[src/rtl/pe_pkg.sv]
`default_nettype none
// +----------------------------------------------------------------------------+
// | Module   : pe_pkg                                                          |
// | Brief    : Shared types and helpers for the PE output packer.              |
// | Revision : 1.0                                                             |
// +----------------------------------------------------------------------------+
package pe_pkg;

    typedef enum logic [1:0] {
        ST_FILL = 2'd0,
        ST_EMIT = 2'd1,
        ST_DONE = 2'd2
    } pack_state_t;

    function automatic int clog2(input int value);
        int result;
        result = 0;
        for (int i = 0; i < 31; i++) begin
            if ((1 << i) < value) begin
                result = i + 1;
            end
        end
        return result;
    endfunction

    // Lowest bit of bit-plane `level` inside the packed output word.
    function automatic int plane_lsb(input int level, input int width);
        return level * width;
    endfunction

endpackage
`default_nettype wire

[src/rtl/pe_plane_shiftreg.sv]
`default_nettype none
// +----------------------------------------------------------------------------+
// | Module   : pe_plane_shiftreg                                               |
// | Brief    : One bit-plane register with indexed bit write and clear.        |
// | Revision : 1.0                                                             |
// +----------------------------------------------------------------------------+
module pe_plane_shiftreg
    import pe_pkg::*;
#(
    parameter int WIDTH = 32
) (
    input  logic                       clk,
    input  logic                       rst,
    input  logic                       i_clr,
    input  logic                       i_wr_en,
    input  logic [clog2(WIDTH)-1:0]    i_wr_idx,
    input  logic                       i_wr_bit,
    output logic [WIDTH-1:0]           o_plane_next
);

    logic [WIDTH-1:0] r_plane;

    // The owner snapshots o_plane_next on the same edge it clears, so the
    // bit written in that cycle still makes it into the emitted word.
    always_comb begin
        o_plane_next = r_plane;
        if (i_wr_en) begin
            o_plane_next[i_wr_idx] = i_wr_bit;
        end
    end

    always_ff @(posedge clk) begin
        if (rst || i_clr) begin
            r_plane <= '0;
        end else begin
            r_plane <= o_plane_next;
        end
    end

endmodule
`default_nettype wire

[src/rtl/pe_output_packer.sv]
`default_nettype none
// +----------------------------------------------------------------------------+
// | Module   : pe_output_packer                                                |
// | Brief    : Packs per-pixel multi-level bits bit-plane-wise into words and  |
// |            writes them to the next layer buffer with frame tracking.       |
// | Revision : 1.0                                                             |
// +----------------------------------------------------------------------------+
module pe_output_packer
    import pe_pkg::*;
#(
    parameter int BINARY_OUTPUT_LEVELS = 2,
    parameter int PACK_WIDTH           = 32,
    parameter int OUTPUT_ADDRESS       = 12,
    parameter int FRAME_PIXELS         = 1024
) (
    input  logic                                       clk,
    input  logic                                       rst,
    input  logic                                       pixelValid,
    input  logic [BINARY_OUTPUT_LEVELS-1:0]            pixelBits,
    output logic                                       inReady,
    input  logic                                       flush,
    output logic                                       outValid,
    input  logic                                       outReady,
    output logic [BINARY_OUTPUT_LEVELS*PACK_WIDTH-1:0] outWord,
    output logic [OUTPUT_ADDRESS-1:0]                  outAddress,
    output logic                                       frameDone
);

    localparam int c_idx_w  = clog2(PACK_WIDTH);
    localparam int c_fill_w = c_idx_w + 1;
    localparam int c_pix_w  = clog2(FRAME_PIXELS + 1);
    localparam logic [c_fill_w-1:0] c_fill_full = c_fill_w'(PACK_WIDTH);
    localparam logic [c_pix_w-1:0]  c_pix_end   = c_pix_w'(FRAME_PIXELS);

    pack_state_t                               r_state;
    logic [c_fill_w-1:0]                       r_fill_cnt;
    logic [c_pix_w-1:0]                        r_pix_cnt;
    logic                                      r_frame_end;

    logic                                      w_accept;
    logic                                      w_last_in_frame;
    logic                                      w_emit_go;
    logic [c_fill_w-1:0]                       w_fill_next;
    logic [c_pix_w-1:0]                        w_pix_next;
    logic [BINARY_OUTPUT_LEVELS*PACK_WIDTH-1:0] w_packed;

    // inReady is a register that is high exactly in FILL, so no path exists
    // from outReady to inReady.
    assign w_accept        = pixelValid & inReady;
    assign w_fill_next     = r_fill_cnt + c_fill_w'(w_accept);
    assign w_pix_next      = r_pix_cnt + c_pix_w'(w_accept);
    assign w_last_in_frame = w_accept && (w_pix_next == c_pix_end);
    assign w_emit_go       = (r_state == ST_FILL) &&
                             ((w_fill_next == c_fill_full) ||
                              w_last_in_frame ||
                              (flush && (w_fill_next != '0)));

    for (genvar l = 0; l < BINARY_OUTPUT_LEVELS; l++) begin : g_plane
        pe_plane_shiftreg #(
            .WIDTH (PACK_WIDTH)
        ) u_plane (
            .clk          (clk),
            .rst          (rst),
            .i_clr        (w_emit_go),
            .i_wr_en      (w_accept),
            .i_wr_idx     (r_fill_cnt[c_idx_w-1:0]),
            .i_wr_bit     (pixelBits[l]),
            .o_plane_next (w_packed[plane_lsb(l, PACK_WIDTH) +: PACK_WIDTH])
        );
    end

    always_ff @(posedge clk) begin
        if (rst) begin
            r_state     <= ST_FILL;
            r_fill_cnt  <= '0;
            r_pix_cnt   <= '0;
            r_frame_end <= 1'b0;
            inReady     <= 1'b1;
            outValid    <= 1'b0;
            outWord     <= '0;
            outAddress  <= '0;
            frameDone   <= 1'b0;
        end else begin
            frameDone <= 1'b0;
            case (r_state)
                ST_FILL: begin
                    r_pix_cnt <= w_pix_next;
                    if (w_emit_go) begin
                        r_state     <= ST_EMIT;
                        r_fill_cnt  <= '0;
                        r_frame_end <= w_last_in_frame;
                        inReady     <= 1'b0;
                        outValid    <= 1'b1;
                        outWord     <= w_packed;
                    end else begin
                        r_fill_cnt <= w_fill_next;
                    end
                end
                ST_EMIT: begin
                    if (outReady) begin
                        outValid <= 1'b0;
                        if (r_frame_end) begin
                            r_state    <= ST_DONE;
                            r_pix_cnt  <= '0;
                            outAddress <= '0;
                            frameDone  <= 1'b1;
                        end else begin
                            r_state    <= ST_FILL;
                            outAddress <= outAddress + OUTPUT_ADDRESS'(1);
                            inReady    <= 1'b1;
                        end
                    end
                end
                ST_DONE: begin
                    r_state <= ST_FILL;
                    inReady <= 1'b1;
                end
                default: begin
                    r_state <= ST_FILL;
                    inReady <= 1'b1;
                end
            endcase
        end
    end

endmodule
`default_nettype wire

[config.mk]
export PLATFORM = asap7
export DESIGN_NAME = pe_output_packer
export DESIGN_NICKNAME = d
export VERILOG_FILES = /design/src/rtl/pe_pkg.sv /design/src/rtl/pe_plane_shiftreg.sv /design/src/rtl/pe_output_packer.sv
export SDC_FILE = /design/constraint.sdc
export NUM_CORES = 1
export LEC_CHECK = 0
export ABC_AREA = 1
export BUFFER_PORTS_ARGS = -buffer_cell BUFx2_ASAP7_75t_R
export CAP_MARGIN = 10
export CORE_MARGIN = 1.5
export CORE_UTILIZATION = 60
export CORNER = TC
export DETAILED_ROUTE_END_ITERATION = 16
export GPL_ROUTABILITY_DRIVEN = 0
export PLACE_DENSITY = 0.91
export SYNTH_ARGS = -nofsm -noshare
export SYNTH_HDL_FRONTEND = slang
export SYNTH_SLANG_ARGS = --single-unit
[constraint.sdc]
# times in ps, capacitances in fF
create_clock -name clk -period 530 [get_ports clk]
set_input_delay 159 -clock clk [delete_from_list [all_inputs] [get_ports clk]]
set_output_delay 159 -clock clk [all_outputs]
set_load 1 [all_outputs]
==> results of run 1 <==
==> layout make-up <==
type	count	area, um^2
Tap cell	102	2.97
Timing Repair Buffer	92	7.10
Inverter	116	5.18
Multi-Input combinational cell	585	58.4
Sequential cell	163	47.5
Clock inverter	7	0.846
Clock buffer	24	5.09
Fill cell	951	64.8
==> flip-flops by register name, summed over array words and instances (netlist names) <==
name                     cells
outWord                     64
r_state                      2
r_frame_end                  1
outAddress                  12
inReady                      1
frameDone                    1
r_pix_cnt                   11
g_plane.u_plane.r_plane     64
r_fill_cnt                   6
outValid                     1
==> layer usage <==
metal  vias to the layer above  global-route usage  share of wire
M7                           -                   0              0
M6                           0                   0              0
M5                           0              0.0194          0.019
M4                          53              0.0311          0.093
M3                         305               0.160           0.49
M2                        3906               0.189           0.40
M1                        3015                   -              -
==> path summary, 6_finish.rpt <==
| path | endpoint | slack, ps | depth (start not counted) |
|---|---|---|---|
| max reg2reg | outWord[51] | 83 | 11 |
| max | outWord[51] | 60 | 14 |
| min | outAddress[9] | 66 | 2 |
| min reg2reg | outAddress[9] | 66 | 2 |
==> power breakdown <==
part | internal (mW) | leakage [nW] | switching (mW)
logic | 0.168 | 72.4 | 0.201
clock network | 0.207 | 8.41 | 0.143
registers | 0.445 | 36.0 | 0.0257
total | 0.819 | 117 | 0.370
==> cell families (layout without fill, tap and decap cells) <==
| group | count (synthesis) | count (layout) | share of synthesized area |
|---|---|---|---|
| simple gates | 394 | 394 | 0.319 |
| compound gates | 184 | 184 | 0.171 |
| buf+inv | 169 | 239 | 0.0941 |
| flops | 163 | 163 | 0.407 |
| xor+xnor | 7 | 7 | 0.00973 |
==> layout by cell type (no fill, tap or decap) <==
master and instances:
AND4x1 3, BUFx2 85, INVx1 112, AOI21x1 14, NAND3x1 5, INVx5 3, AND3x1 90, NOR2x2 31
INVx3 4, NAND2x2 3, OA21x2 72, AND2x2 69, AND3x2 10, OR3x1 3, AO32x1 2, BUFx3 3
NOR2x1 64, BUFx4f 2, OAI21x1 72, DFFHQNx1 163, XOR2x1 1, XOR2x2 6, BUFx10 20, OA211x2 4
BUFx4 1, NAND3x2 1, INVx4 1, NAND2x1 114, INVx2 2, AO21x1 18, NOR3x1 1, BUFx6f 3
BUFx24 2, CKINVDCx5p33 1, OAI22x1 2
==> tightest hold or removal path, delay by kind of cell, from the launching register on <==
| kind | cells | cell delay, ps |
|---|---|---|
| DFF | 1 | 47 |
| buffers and inverters | 1 | 19 |
| AOI/OAI and AO/OA | 1 | 13 |
==> cell usage after synthesis, drive strengths merged <==
cell type	n
DFFHQN	163
NAND2	117
INV	116
AND3	100
NOR2	95
OA21	72
OAI21	72
AND2	69
BUF	53
AO21	18
AOI21	14
XOR2	7
NAND3	6
OA211	4
AND4	3
OR3	3
AO32	2
OAI22	2
NOR3	1
==> metrics by stage <==
step	utilization	instance area [um^2]	setup slack, ps
floorplan	-	117	62.0
finish	0.662	127	60.3
global placement	0.631	121	14.2
detailed placement	0.631	121	2.94
CTS	0.662	127	90.1
global route	0.662	127	68.8
==> flow_metrics.tcl, run 1 <==
set metrics [dict create \
    place_inst 1058 \
    route.m4.wl_um 173 \
    coreArea_um2 192 \
    syn_avg_cell_area_um2 0.127 \
    clock_sinks 163 \
    wirelength_mm 1.86 \
    drv_slew 0 \
    critPathTopFamily "simple AND/OR/NAND/NOR gates" \
    rsz0062_at_grt "no" \
    grt_start_max_net_pins 98 \
    gr-total-overflow 0 \
    synth_warnings 1 \
    num_rows 51 \
    synth_area_um2 117 \
    die_y_um 17.0 \
    dp_hpwl_mm 1.27 \
    drive_above_1_share 0.327 \
    dr_wl_m3_um 907 \
    status "finished, final reports clean" \
    yosysTopAreaCell "DFFHQNx1" \
    ys_top_cells_by_area "DFFHQNx1 41%, NAND2x1 8.5%, OAI21x1 7.2%" \
    area.growth.synth_to_final_pct 8.72 \
    critical-path-slowest-cell "AND2x2" \
    cp.arrival_ps 534 \
    critPathMaxFanout 61 \
    synthDistinctLibCells 30 \
    root_buffer "BUFx4" \
    pwr_density_cell_mw_per_mm2 9350 \
    num_vias 7279 \
    final_net_count 982 \
    drt-pass1-iter-count 4 \
    r2r_start "r_fill_cnt[2]" \
    clk_path_buf_depth 2 \
    crit_path_end_kind "flop" \
    period_needed_ps 470 \
    cts_hold_buf 0 \
    cts_max_level 4 \
    diodes 0 \
    hold_viol_final 0 \
    p_leak_nw 117 \
    grt_pass1_vias 6878 \
    hp-class "flop to flop" \
    worstPathCellList "BUFx2 > INVx2 > NOR2x2 > NAND2x2 > NOR2x2 > NAND2x2 > NAND2x1 > INVx1 > OAI21x1 > NAND3x2 > NAND2x2 > BUFx6f > AND2x2 > NOR2x2" \
    max_stage_delay_ps 49 \
    fin_worst_skew_ps 5.74 \
    instances_no_fill 1089 \
    seq_area_frac_synth 0.407 \
    max_freq_ghz 2.13 \
    relSlewSlack 0.0512 \
    max-cap-violations 0 \
    synth_cells 917 \
    fin_crit_sh 0.886 \
    setup-tns-final_ps 0 \
    grt.total_usage 0.0817 \
    clk_latency_ps 85 \
    io-pin-count 86 \
    m2_length_um 746 \
    required_ps 594 \
    setup_viol 0 \
    holdWs_ps 66.1 \
    peakVddDrop_mv 2.90 \
    via_per_inst 6.68 \
    ant_nets 0 \
    hold_start "outAddress[9]" \
    syn-num-nets 924 \
    route.detailed.drc 0 \
    wl_per_cell_um 1.71 \
    start_util 0.609 \
    ys_ff_latch 163 \
    grt_pass1_wl_mm 3.13 \
    die_width_um 17.0 \
    clk_pin_slew_ps 17 \
    startpoint "pixelValid" \
    post-cts-setup-buffers 0 \
    port_buffers 85 \
    yosysTopAreaCellShare 0.407 \
    critical_path_class "input port to flop" \
    tightest_slew_ps 304 \
    worst-path-buf-inv 4 \
    tritoncts "built" \
    ctsResizeCount 0 \
    critPathLaunchType "input port" \
    power.total_mw 1.19 \
    die_area_um2 288 \
    cts_buffers 17 \
    drt_iter0_markers 198 \
]
Power figures use the tool's default switching activity.
==> inputs of run 2 (changes only) <==
Settings changed: ABC_AREA 1 to 0.
==> run 2 against run 1 <==
Sequential share of layout area is 0.65 points lower. Critical path depth decreased by 7. Synthesized cell count shrank 0.55%. Clock power fell by 4%.
==> flow_metrics.tcl, run 2 <==
set metrics [dict create \
    status "finished, final reports clean" \
    num_rows 51 \
    synth_common_cells "163 x DFFHQNx1, 113 x OA21x2, 97 x INVx1, 91 x OR3x1, 73 x OA211x2" \
    fin_worst_skew_ps 6.78 \
    ctsResizeCount 0 \
    ys_top_cells_by_area "DFFHQNx1 40%, OA21x2 9.7%, AND2x4 7.4%" \
    wirelength_mm 2.23 \
    seq_area_um2 47.5 \
    final_net_count 978 \
    power.total_uw 884 \
    cp.arrival_ps 494 \
    route.detailed.drc 0 \
    root_buffer "BUFx4" \
    multi_input_area_um2 60.9 \
    crit_path_end_kind "flop" \
    drive_above_1_share 0.434 \
    gr-total-overflow 0 \
    synth_area_um2 119 \
    drt-pass1-iter-count 4 \
    diodes 0 \
    yosysTopAreaCellShare 0.401 \
    critical-path-slowest-cell "DFFHQNx1" \
    layout_common_cells "163 x DFFHQNx1, 113 x OA21x2, 96 x INVx1" \
    coreArea_um2 193 \
    fill_cells 872 \
    synthSimpleGateAreaFrac 0.289 \
    synth_xor_area_frac 0.00676 \
    hold_viol_final 0 \
    async_flop_share 0 \
    critPathLaunchType "flop" \
    area.growth.synth_to_final_pct 9.10 \
    setup_viol 0 \
    cts_hold_buf 0 \
    worstPathCellList "OR3x1 > OR3x1 > OA211x2 > OR3x1 > BUFx3 > OR3x1 > OA211x2" \
    max_freq_ghz 2.41 \
    num_vias 8289 \
    syn-num-nets 919 \
    seq_area_frac_synth 0.401 \
    die_area_um2 291 \
    die_width_um 17.1 \
    tritoncts "built" \
    cpMostUsedCell "OR3x1" \
    clk_latency_ps 86 \
    grt_start_max_net_pins 51 \
    cts_buffers 17 \
    drv_slew 0 \
    dp_hpwl_mm 1.53 \
    die_y_um 17.1 \
    clk_pin_slew_ps 17 \
    synth-compound-area-share 0.218 \
    grt.total_usage 0.0942 \
    synth_flop_cell "DFFHQNx1" \
    ant_nets 0 \
    p_leak_nw 134 \
    io-pin-count 86 \
    peakVddDrop_mv 2.51 \
    grt_pass1_vias 7446 \
    port_buffers 85 \
    post-cts-setup-buffers 0 \
    synthDistinctLibCells 31 \
    synth_cells 912 \
    max-cap-violations 0 \
    wl_per_cell_um 2.05 \
    ys_ff_latch 163 \
    grt_pass1_wl_mm 3.61 \
    start_util 0.613 \
    yosysTopAreaCell "DFFHQNx1" \
    period_needed_ps 415 \
    via_per_inst 7.64 \
    clock_sinks 163 \
    synth_most_common_cell "DFFHQNx1" \
    synth-adder-area-share 0 \
    required_ps 609 \
    final_common_cell "DFFHQNx1" \
    synth_comb_area_leader "simple AND/OR/NAND/NOR gates" \
    clk_path_buf_depth 2 \
    rsz0062_at_grt "no" \
    relSlewSlack 0.350 \
    reg_top3 "g_plane.u_plane.r_plane x64, outWord x64, outAddress x12" \
    pwr_density_cell_mw_per_mm2 6830 \
    critical_path_class "flop to flop" \
    drt_iter0_markers 284 \
    syn_avg_cell_area_um2 0.130 \
    tightest_slew_ps 208 \
    synth_warnings 1 \
    setup-tns-final_ps 0 \
    hp-class "flop to flop" \
    cts_max_level 4 \
    fin_crit_sh 0.783 \
    max_stage_delay_ps 88 \
    critPathMaxFanout 18 \
]
run 2: cell count changes in the layout (fill, tap and decap cells not counted), moves of 13 or more:
cell and delta:
AND2x4 +60, OAI21x1 -63, AND2x2 -44, NOR2x1 -32, NOR2x2 -31, AND3x1 -64, OR2x2 +13, OA211x2 +69
OR3x1 +88, AO21x1 +18, NAND2x1 -48, OA21x2 +41, INVx1 -16
run 2: layer usage:
metal  wire, um  up-vias  global-route usage
M1            -     3207                   -
M2          830     4443               0.224
M3         1090      580               0.185
M4          262       57              0.0314
M5           43        2              0.0190
M6            2        0                   0
M7            0        -                   0
run 2: path summary, 6_finish.rpt:
path                            slack, ps          start            end  cells after the start
worst min-delay path                   55  r_pix_cnt[10]  r_pix_cnt[10]                      1
worst min register to register         55  r_pix_cnt[10]  r_pix_cnt[10]                      1
worst max-delay path                  115  r_fill_cnt[2]    outWord[39]                      7
worst max register to register        115  r_fill_cnt[2]    outWord[39]                      7
run 2: per-stage QoR:
stage	setup slack (ps)	hold slack (ps)	instances	area (um^2)	utilization
finish	115	54.9	1085	129	0.669
global route	106	57.2	1085	129	0.669
CTS	123	54.4	1085	129	0.669
detailed placement	50.4	54.4	1054	124	0.640
global placement	53.9	52.2	1054	124	0.640
floorplan	81.6	50.5	912	119	-
run 2: cell type report:
class                      count  share of cell area
inverter                      98              0.0334
timing repair buffer         101              0.0619
multi-input combinational    590               0.471
clock inverter                 8             0.00721
clock buffer                  23              0.0364
sequential                   163               0.367
tap                          102              0.0230
run 2: logic make-up after synthesis:
kind of cell / count (synthesis)
and+or+nand+nor: 342
AOI/OAI and AO/OA: 243
DFF: 163
buffers and inverters: 159
xor gates and xnor gates: 5
run 2: power breakdown:
| part | switching [mW] | internal [mW] |
|---|---|---|
| Combinational | 0.0738 | 0.0741 |
| Clock | 0.143 | 0.191 |
| Sequential | 0.00810 | 0.393 |
| Total | 0.225 | 0.658 |
run 2: worst max-delay path: cells and delay by family, from the launching register on:
kind / cells / cell delay (ps)
AO/OA/AOI/OAI: 2 / 81
buffers and inverters: 1 / 47
flip-flops: 1 / 88
AND/OR/NAND/NOR: 4 / 184
